[src/rtl/mem_arb_ctrl.sv]
// mem_arb_ctrl: arbitrates an instruction-fetch port and a data-memory port
// onto one shared memory. Round-robin on ties, one access at a time, with a
// wait-counter timeout and a sticky error flag.
module mem_arb_ctrl #(
    parameter int MAX_WAIT = 15
) (
    input  logic        clk,
    input  logic        rst,
    input  logic        if_req,
    input  logic [15:0] if_addr,
    input  logic        dm_rd,
    input  logic        dm_wr,
    input  logic [15:0] dm_addr,
    input  logic [15:0] dm_wdata,
    input  logic        mem_done,
    input  logic [15:0] mem_rdata,
    output logic        mem_en,
    output logic        mem_wr,
    output logic [15:0] mem_addr,
    output logic [15:0] mem_wdata,
    output logic        if_stall,
    output logic        if_valid,
    output logic [15:0] if_rdata,
    output logic        dm_stall,
    output logic        dm_valid,
    output logic [15:0] dm_rdata,
    output logic        err
);

    localparam int CW = $clog2(MAX_WAIT + 1);
    // Last counter value before the timeout fires; an ACC cycle without
    // mem_done at this value would make the counter reach MAX_WAIT.
    localparam logic [CW-1:0] WAIT_LAST = CW'(MAX_WAIT - 1);

    typedef enum logic [1:0] {IDLE, IF_ACC, DM_ACC} state_t;
    typedef enum logic {GNT_IF, GNT_DM} grant_t;

    state_t        state, state_n;
    grant_t        last_grant;
    logic [CW-1:0] wait_cnt;

    logic dm_req, dm_bad, dm_ok;
    logic grant_dm, grant_if;
    logic timeout, finish;

    // Request decode and round-robin pick; a simultaneous rd+wr is illegal
    // and never reaches the memory.
    always_comb begin
        dm_req   = dm_rd | dm_wr;
        dm_bad   = dm_rd & dm_wr;
        dm_ok    = dm_req & ~dm_bad;
        grant_dm = dm_ok & (~if_req | (last_grant == GNT_IF));
        grant_if = if_req & ~grant_dm;
        timeout  = ~mem_done & (wait_cnt == WAIT_LAST);
        finish   = mem_done | timeout;
    end

    // State register.
    always_ff @(posedge clk) begin
        if (rst) state <= IDLE;
        else     state <= state_n;
    end

    // Next-state logic.
    always_comb begin
        state_n = state;
        case (state)
            IDLE: begin
                if (grant_dm)      state_n = DM_ACC;
                else if (grant_if) state_n = IF_ACC;
            end
            IF_ACC, DM_ACC: begin
                if (finish) state_n = IDLE;
            end
            default: state_n = IDLE;
        endcase
    end

    // Command capture at grant, completion/timeout handling, error flag.
    always_ff @(posedge clk) begin
        if (rst) begin
            last_grant <= GNT_IF;
            wait_cnt   <= '0;
            mem_wr     <= 1'b0;
            mem_addr   <= 16'h0000;
            mem_wdata  <= 16'h0000;
            if_valid   <= 1'b0;
            dm_valid   <= 1'b0;
            if_rdata   <= 16'h0000;
            dm_rdata   <= 16'h0000;
            err        <= 1'b0;
        end else begin
            if_valid <= 1'b0;
            dm_valid <= 1'b0;
            case (state)
                IDLE: begin
                    wait_cnt <= '0;
                    if (grant_dm) begin
                        mem_addr   <= dm_addr;
                        mem_wdata  <= dm_wdata;
                        mem_wr     <= dm_wr;
                        last_grant <= GNT_DM;
                    end else if (grant_if) begin
                        mem_addr   <= if_addr;
                        mem_wdata  <= 16'h0000;
                        mem_wr     <= 1'b0;
                        last_grant <= GNT_IF;
                    end
                    // Illegal data request: flag it and release the requester.
                    if (dm_bad) begin
                        err      <= 1'b1;
                        dm_valid <= 1'b1;
                    end
                end
                IF_ACC: begin
                    if (mem_done) begin
                        if_valid <= 1'b1;
                        if_rdata <= mem_rdata;
                    end else if (timeout) begin
                        if_valid <= 1'b1;
                        if_rdata <= 16'h0000;
                        err      <= 1'b1;
                    end else begin
                        wait_cnt <= wait_cnt + CW'(1);
                    end
                end
                DM_ACC: begin
                    if (mem_done) begin
                        dm_valid <= 1'b1;
                        // Writes leave the last read data in place.
                        if (!mem_wr) dm_rdata <= mem_rdata;
                    end else if (timeout) begin
                        dm_valid <= 1'b1;
                        dm_rdata <= 16'h0000;
                        err      <= 1'b1;
                    end else begin
                        wait_cnt <= wait_cnt + CW'(1);
                    end
                end
                default: ;
            endcase
        end
    end

    assign mem_en   = (state != IDLE);
    assign if_stall = if_req & ~if_valid;
    assign dm_stall = dm_req & ~dm_valid;

endmodule
[config.mk]
export PLATFORM = ihp-sg13g2
export DESIGN_NAME = mem_arb_ctrl
export DESIGN_NICKNAME = d
export VERILOG_FILES = /design/src/rtl/mem_arb_ctrl.sv
export SDC_FILE = /design/constraint.sdc
export NUM_CORES = 1
export LEC_CHECK = 0
export BUFFER_PORTS_ARGS = -buffer_cell sg13g2_buf_2
export CAP_MARGIN = 20
export CORE_MARGIN = 20
export CORE_UTILIZATION = 25
export CTS_BUF_LIST = sg13g2_buf_8
export DETAILED_ROUTE_END_ITERATION = 10
export SLEW_MARGIN = 20
export SYNTH_ARGS = -nofsm -noshare
export SYNTH_HDL_FRONTEND = slang
export SYNTH_SLANG_ARGS = --single-unit
export TNS_END_PERCENT = 30
[constraint.sdc]
create_clock -name clk -period 1 [get_ports clk]
set_input_delay 0.05 -clock clk [delete_from_list [all_inputs] [get_ports clk]]
set_output_delay 0.05 -clock clk [all_outputs]
set_load 0.02 [all_outputs]
==> results of run 1 <==
==> area by class of cell <==
type / count / area share, %
flip-flops and latches: 75 / 38.5
clock inverters: 5 / 0.285
inverters: 3 / 0.190
tie cells: 75 / 5.69
clock buffers: 17 / 4.19
multi-input cells: 257 / 25.0
repair buffers: 235 / 26.2
==> registers in the layout (all words and copies together), names as in the netlist <==
register / count
last_grant: 1
mem_wdata: 16
state: 2
mem_addr: 16
dm_rdata: 16
err: 1
mem_wr: 1
if_rdata: 16
wait_cnt: 4
dm_valid: 1
if_valid: 1
==> Yosys cell counts (all sizes together) <==
library cell / n / area share, %
nand3: 3 / 0.42
nor2: 30 / 3.4
dfrbpq: 75 / 57
nand2: 52 / 5.9
nor4: 3 / 0.51
or2: 1 / 0.17
and3: 17 / 3.3
inv: 3 / 0.28
nand4: 2 / 0.34
buf: 33 / 6.1
o21ai: 36 / 5.1
a21oi: 41 / 5.9
a21o: 1 / 0.20
a22oi: 33 / 5.6
nor2b: 6 / 0.90
nand2b: 19 / 2.7
nor3: 4 / 0.68
xor2: 1 / 0.23
a221oi: 1 / 0.23
and2: 5 / 0.70
nand3b: 2 / 0.39
tiehi: 1 / 0.11
==> power by group through the flow <==
| stage | sequential [mW] | combinational [mW] | clock [mW] |
|---|---|---|---|
| after detailed placement | 4.45 | 1.13 | 0 |
| after global placement | 4.45 | 1.13 | 0 |
| after CTS | 4.42 | 1.20 | 2.12 |
| after floorplan | 4.55 | 0.550 | 0 |
| after global routing | 4.44 | 1.44 | 2.23 |
| final | 4.42 | 1.32 | 2.05 |
==> logic make-up (layout without fill, tap and decap cells) <==
kind of cell    Yosys count  count (layout)  synth area share, %
buf+inv                  36             260                 6.33
xor+xnor                  1               1                0.225
flops                    75              75                 57.0
compound gates          112             112                 16.9
other cells               1              75                0.113
simple gates            144             144                 19.4
==> routing by layer <==
metal | routed length [µm] | up-vias | global-route usage, %
Metal3 | 7790 | 18 | 9.23
Metal1 | - | 1860 | -
Metal5 | 0 | - | 0
Metal4 | 74 | 0 | 0
Metal2 | 8630 | 1459 | 12.9
==> worst max path at each step <==
stage | from | endpoint | slack [ns] | cells after the start
final | state[0]$_SDFFE_PP0P_ | mem_wdata[10]$_SDFFE_PP0P_ | 0.04 | 6
after global placement | state[1]$_SDFFE_PP0P_ | mem_addr[4]$_SDFFE_PP0P_ | -0.06 | 6
after CTS | state[0]$_SDFFE_PP0P_ | if_rdata[3]$_SDFFE_PP0P_ | 0.008 | 6
after detailed placement | state[1]$_SDFFE_PP0P_ | mem_addr[5]$_SDFFE_PP0P_ | -0.08 | 6
after global routing | state[1]$_SDFFE_PP0P_ | mem_wdata[13]$_SDFFE_PP0P_ | -0.03 | 6
after floorplan | state[0]$_SDFFE_PP0P_ | dm_rdata[10]$_SDFFE_PP0P_ | 0.05 | 6
==> tightest hold or removal path, stage by stage <==
cell	delay, ns
buf_2	0.06
a22oi_1	0.07
nor2_1	0.04
==> metrics by stage <==
stage	worst slack [ns]	area, µm²	cells	hold WS (ns)	TNS (ns)
after floorplan	0.0529	6980	443	0.146	0
after global placement	-0.0562	8470	609	0.221	-0.464
after detailed placement	-0.0776	8470	609	0.221	-0.914
after CTS	0.00792	9300	655	0.00688	0
after global routing	-0.0305	9560	667	0.00627	-0.213
final	0.0378	9560	667	0.0227	0
==> repair_timing <==
item                       in CTS  in global routing
hold endpoints to repair       38                  0
hold buffers                   24                  0
pin swaps                       0                 26
setup buffers                   0                 12
setup endpoints to repair      34                 66
gates resized for setup         3                 33
==> cell usage in the layout, fill, tap and decap left out, types with 7 or more instances in the layout <==
cell type	count
dfrbpq_1	73
and3_1	16
o21ai_1	36
dlygate4sd3_1	24
a21oi_1	38
a22oi_1	33
buf_4	11
nor2_1	29
nand2b_1	19
tiehi	75
inv_1	7
nand2_1	49
buf_1	33
buf_2	155
buf_8	28
==> summary.md, run 1 <==
| Metric | Value |
|---|---|
| Sw frac | ~20% |
| Combinational fraction of design power | between 10% and 20% |
| Peak VDD IR | about 0.019 V |
| Reg-to-reg slack, setup | around 0.038 ns |
| Number of routed nets with antenna violations | 0 |
| Power share of the sequential group | 56.7% |
| Class of the worst hold path | in -> reg |
| RSZ-0062 raised after global routing | yes |
| Clock tree root driver cell | buf_8 |
| CP top delay family | simple AND/OR/NAND/NOR gates |
| Worst Setup End Kind | flip-flop |
| Clk buf depth | 2 |
| WHS Endpoint | mem_wdata[8]$_SDFFE_PP0P_ |
| CTS Buf Count | 17 |
| Worst hold path startpoint | dm_wdata[8] |
| Htree depth | 4 |
| Max-slew violations | 0 |
| Tmin final | around 0.96 ns |
| Max_cap viols | 0 |
| Tapcells | 0 |
| R2r worst-path depth | 6 |
| Vias in the first global route | about 3.6k |
| Placed wire-length estimate | 13,200 µm |
| Antenna violations before repair | 0 |
| Outcome | finished with violations |
| Starting Density | between 20% and 30% |
| Worst skew pair latency | between 0.2 and 0.25 ns |
| Vias/cell | roughly 5.0 |
| Distinct cells, synth | 30 |
| FF+latch count, synth | 75 |
| P&R area growth vs syn | 48.3% |
| TritonRoute pass-1 iters | 5 |
| Mean routed wirelength per cell | between 20 and 25 µm |
| TritonCTS clock tree | built |
| Static Leak | approximately 1000 nW |
| NetSw | approximately 1.5 mW |
| DRT Wirelength | 16,500 µm |
| Fraction of layout cells with a size suffix above 1 | approximately a third |
| Multi-input gate area | 2390 µm² |
| FF+latch area | 3680 µm² |
| Seq/Total Area, Yosys | a little under three fifths |
| Sink Count | 75 |
| Slowest-stage cell, CP | dfrbpq_2 |
| RR Endpoint | mem_wdata[10]$_SDFFE_PP0P_ |
| Worst slew margin | approximately 93% |
| Setup crit start kind | flip-flop |
| Warnings from Yosys | 1 |
| Power per standard cell area | between 800 and 900 nW/µm² |
| Power Total | between 7 and 8 mW |
| CP Data Required Time | about 1.1 ns |
| Worst Skew | ~0.0037 ns |
| CP peak stage delay | 0.19 ns |
| Reg2Reg Launch Point | state[0]$_SDFFE_PP0P_ |
| Core area | about 25,000 µm² |
| Mean cell area of the mapped netlist | ~17 µm² |
| DR iter-0 viols | roughly 110 |
| Die height | around 200 µm |
| Synth Cell Area | about 6400 µm² |
| Util after Layout | slightly below 40% |
| Worst-Margin Slew | 0.165 ns |
| Int Pwr | around 6.2 mW |
| Reg clk slew, reported paths | roughly 0.030 ns |
| Largest net degree at the start of global routing | 17 |
| Fin crit share | just under 100% |
| Final hold vios | 0 |
| Max-fanout violation count | 1 |
| Row count | just over 40 |
| Nets | between 700 and 800 |
| PortBufs | 140 |
| Failing checks | max-fanout violations |
| Worst path bufs/invs | 2 |
| Path type of the worst setup path | reg -> reg |
| Grt ovf | 0 |
| Worst-path fanout max | 7 |
| Die Area | just over 40,000 µm² |
| Syn Inst Count | 369 |
| Die width | 201 µm |
| Maximum clock rate | between 1 and 1.5 GHz |
| Filler Cell Count | 1,617 |
| Finish-stage setup viols | 0 |
| Vias | around 3.3k |
| First-pass GRT wire length | around 24,000 µm |
| Remaining DRCs | 0 |
| Antenna Diode Count | 0 |
| Final GP Congestion | between 0.5 and 0.6 |
| CP Data Arrival Time | approximately 1.1 ns |
| Hold-critical path depth | 3 |
| CP cell instances | nor2_2 > and3_2 > buf_8 > buf_4 > a22oi_1 > nor2_1 |
| Gr usage total | under 10% |
| Top Ports | 141 |
| Clock power frac | about a quarter |
No activity file was read; power rests on OpenSTA's default activity.
==> inputs of run 2 (changes only) <==
- CORE_ASPECT_RATIO: not set -> 2
- clock period: 1 -> 0.9 ns (I/O delays scaled with it)
==> run 2 against run 1 <==
The run ends with max-fanout violations, negative setup slack unresolved. Worst setup slack lost 0.16 ns. Core utilization up 2.8 points. Fmax shrank 5.9%. Sequential power increased by 11%. Critical path type unchanged. Critical endpoint is now wait_cnt[3]$_SDFFE_PP0P_.
==> summary.md, run 2 (same netlist as run 1, synthesis figures left out) <==
| Metric | Value |
|---|---|
| Outcome | finished with violations |
| Failing checks | max-fanout violations, negative setup slack |
| DRT Wirelength | 18,300 µm (+11%) |
| First-pass GRT wire length | 26,500 µm (+9.7%) |
| Non-filler cells, final | 716 (+7.3%) |
| TritonCTS clock tree | built |
| Worst slew margin | 91.4% (-2.0 points) |
| Worst hold path startpoint | dm_wdata[12] |
| Peak VDD IR | 0.0111 V (-41%) |
| Worst skew pair latency | 0.23 ns (about the same) |
| TritonRoute pass-1 iters | 4 (-1) |
| Largest net degree at the start of global routing | 17 (unchanged) |
| Filler Cell Count | 1,618 (+0.062%) |
| CP cell instances | buf_2 > nor2b_2 > buf_1 > nand4_1 > and2_1 > nor4_2 |
| CP Data Required Time | 0.98 ns (-0.12 ns) |
| R2r worst-path depth | 6 (unchanged) |
| Worst Setup End Kind | flip-flop |
| Hold-critical path depth | 3 (unchanged) |
| Pre-CTS setup slack | -0.104 ns (-0.0261 ns) |
| Final hold vios | 0 (unchanged) |
| PortBufs | 140 (unchanged) |
| Power per standard cell area | 868 nW/µm² (+6.6%) |
| Vias | 3,584 (+7.4%) |
| Clk buf depth | 2 (unchanged) |
| CP peak stage delay | 0.19 ns (about the same) |
| Gr usage total | 5.90% (+0.47 points) |
| P&R area growth vs syn | 61.9% |
| Tapcells | 0 (unchanged) |
| Row count | 59 (+44%) |
| Die width | 154 µm (-23%) |
| Max-slew violations | 0 (unchanged) |
| Nets | 773 (+5.3%) |
| Antenna Diode Count | 0 (unchanged) |
| Worst-path fanout max | 5 (-2) |
| Path type of the worst setup path | reg -> reg |
| Final worst slack | -0.122 ns (-0.160 ns) |
| Number of routed nets with antenna violations | 0 (unchanged) |
| Power Total | 9.06 mW (+16%) |
| DR iter-0 viols | 165 (+54%) |
| Vias/cell | 5.01 (about the same) |
| Finish-stage setup viols | 49 (+49) |
| Remaining DRCs | 0 (unchanged) |
| CTS Buf Count | 17 (unchanged) |
| Area after DPL | 8830 µm² (+4.2%) |
| Worst Skew | 0.00593 ns (+0.00222 ns) |
| Antenna violations before repair | 0 (unchanged) |
| Most common cell after layout, fill and taps aside | buf_2 |
| Reg-to-reg slack, setup | -0.12 ns (-0.16 ns) |
| Sink Count | 75 (unchanged) |
| Top Ports | 141 (unchanged) |
| CP Data Arrival Time | 1.10 ns (+0.04 ns) |
| Tmin final | 1.02 ns (+0.0601 ns) |
| Setup TNS | -1.93 ns (-1.93 ns) |
| Htree depth | 4 (unchanged) |
| RR Endpoint | wait_cnt[3]$_SDFFE_PP0P_ |
| Fraction of layout cells with a size suffix above 1 | 35.1% (+3.1 points) |
| Vias in the first global route | 3,702 (+2.8%) |
| Core area | 25,300 µm² (+1.7%) |
| Reg clk slew, reported paths | 0.03 ns (about the same) |
| Die Area | 41,000 µm² (+1.9%) |
| Class of the worst hold path | in -> reg |
| Finished layout cell area | 10,400 µm² (+9.2%) |
| Slowest-stage cell, CP | dfrbpq_1 |
| Fin crit share | 114% (+17 points) |
| Starting Density | 25.5% (-0.43 points) |
| WHS | 0.0210 ns (-0.00173 ns) |
| Max_cap viols | 0 (unchanged) |
| Clock tree root driver cell | buf_8 |
| Final GP Congestion | 0.560 (+2.5%) |
| Post-Place Cells | 637 (+4.6%) |
| Mean routed wirelength per cell | 25.6 µm (+3.5%) |
| Most frequent cells in the layout | buf_2 (156), tiehi (75), dfrbpq_1 (72) |
| Setup crit start kind | flip-flop |
| Static Leak | 994 nW (-1.2%) |
| Worst-Margin Slew | 0.215 ns (+0.0499 ns) |
| Die height | 267 µm (+33%) |
| WHS Endpoint | mem_wdata[12]$_SDFFE_PP0P_ |
| Maximum clock rate | 0.978 GHz (-5.9%) |
| Max-fanout violation count | 1 (unchanged) |
| Grt ovf | 0 (unchanged) |
| Placed wire-length estimate | 14,100 µm (+7.1%) |
| RSZ-0062 raised after global routing | yes |
| Util after Layout | 41.3% (+2.8 points) |
| Reg2Reg Launch Point | wait_cnt[0]$_SDFFE_PP0P_ |
## run 2: changes by cell type in the layout (fill, tap and decap cells not counted), moves of 3 or more
cell / change
buf_8: +15
buf_4: -5
inv_1: +9
nor4_1: -3
nand2_2: +13
buf_16: +5
nand2_1: -13
buf_1: +21
nor4_2: +3
## run 2: metal layers
metal	routed length, µm	GRT usage [%]
Metal2	10000	15.3
Metal3	7910	8.98
Metal4	412	0.0769
Metal5	0	0
## run 2: area by class of cell
type                    count  area (µm²)  share of cell area [%]
inverters                   3        30.8                   0.295
clock buffers              17         401                    3.84
flip-flops and latches     75        3680                    35.3
clock inverters            15        81.6                   0.782
repair buffers            274        3200                    30.7
multi-input cells         257        2500                    23.9
tie cells                  75         544                    5.21
## run 2: worst max-delay path by stage
stage | startpoint | to | slack, ns | cells past startpoint
3_3_place_gp | wait_cnt[0]$_SDFFE_PP0P_ | wait_cnt[3]$_SDFFE_PP0P_ | -0.12 | 5
2_1_floorplan | state[0]$_SDFFE_PP0P_ | dm_rdata[10]$_SDFFE_PP0P_ | -0.01 | 6
5_1_grt | wait_cnt[0]$_SDFFE_PP0P_ | wait_cnt[2]$_SDFFE_PP0P_ | -0.17 | 6
4_1_cts | wait_cnt[0]$_SDFFE_PP0P_ | if_rdata[8]$_SDFFE_PP0P_ | -0.05 | 6
6_report | wait_cnt[0]$_SDFFE_PP0P_ | wait_cnt[3]$_SDFFE_PP0P_ | -0.12 | 6
3_5_place_dp | wait_cnt[0]$_SDFFE_PP0P_ | wait_cnt[3]$_SDFFE_PP0P_ | -0.10 | 5
## run 2: timing repair
| action | in CTS | in global routing |
|---|---|---|
| hold endpoints to repair | 33 | 9 |
| pin swaps | 30 | 56 |
| hold buffers | 17 | 9 |
| setup buffers | 9 | 13 |
| resized for setup | 40 | 40 |
| setup endpoints to repair | 70 | 74 |
## run 2: where the power goes
part	internal (mW)	switching (mW)
Clock	1.42	0.976
Sequential	4.83	0.0752
Combinational	0.926	0.836
## run 2: critical path, delay by kind of cell (launching register included)
family	cells	cell delay (ns)
buffers and inverters	2	0.19
flip-flops	1	0.19
AND/OR/NAND/NOR	4	0.50
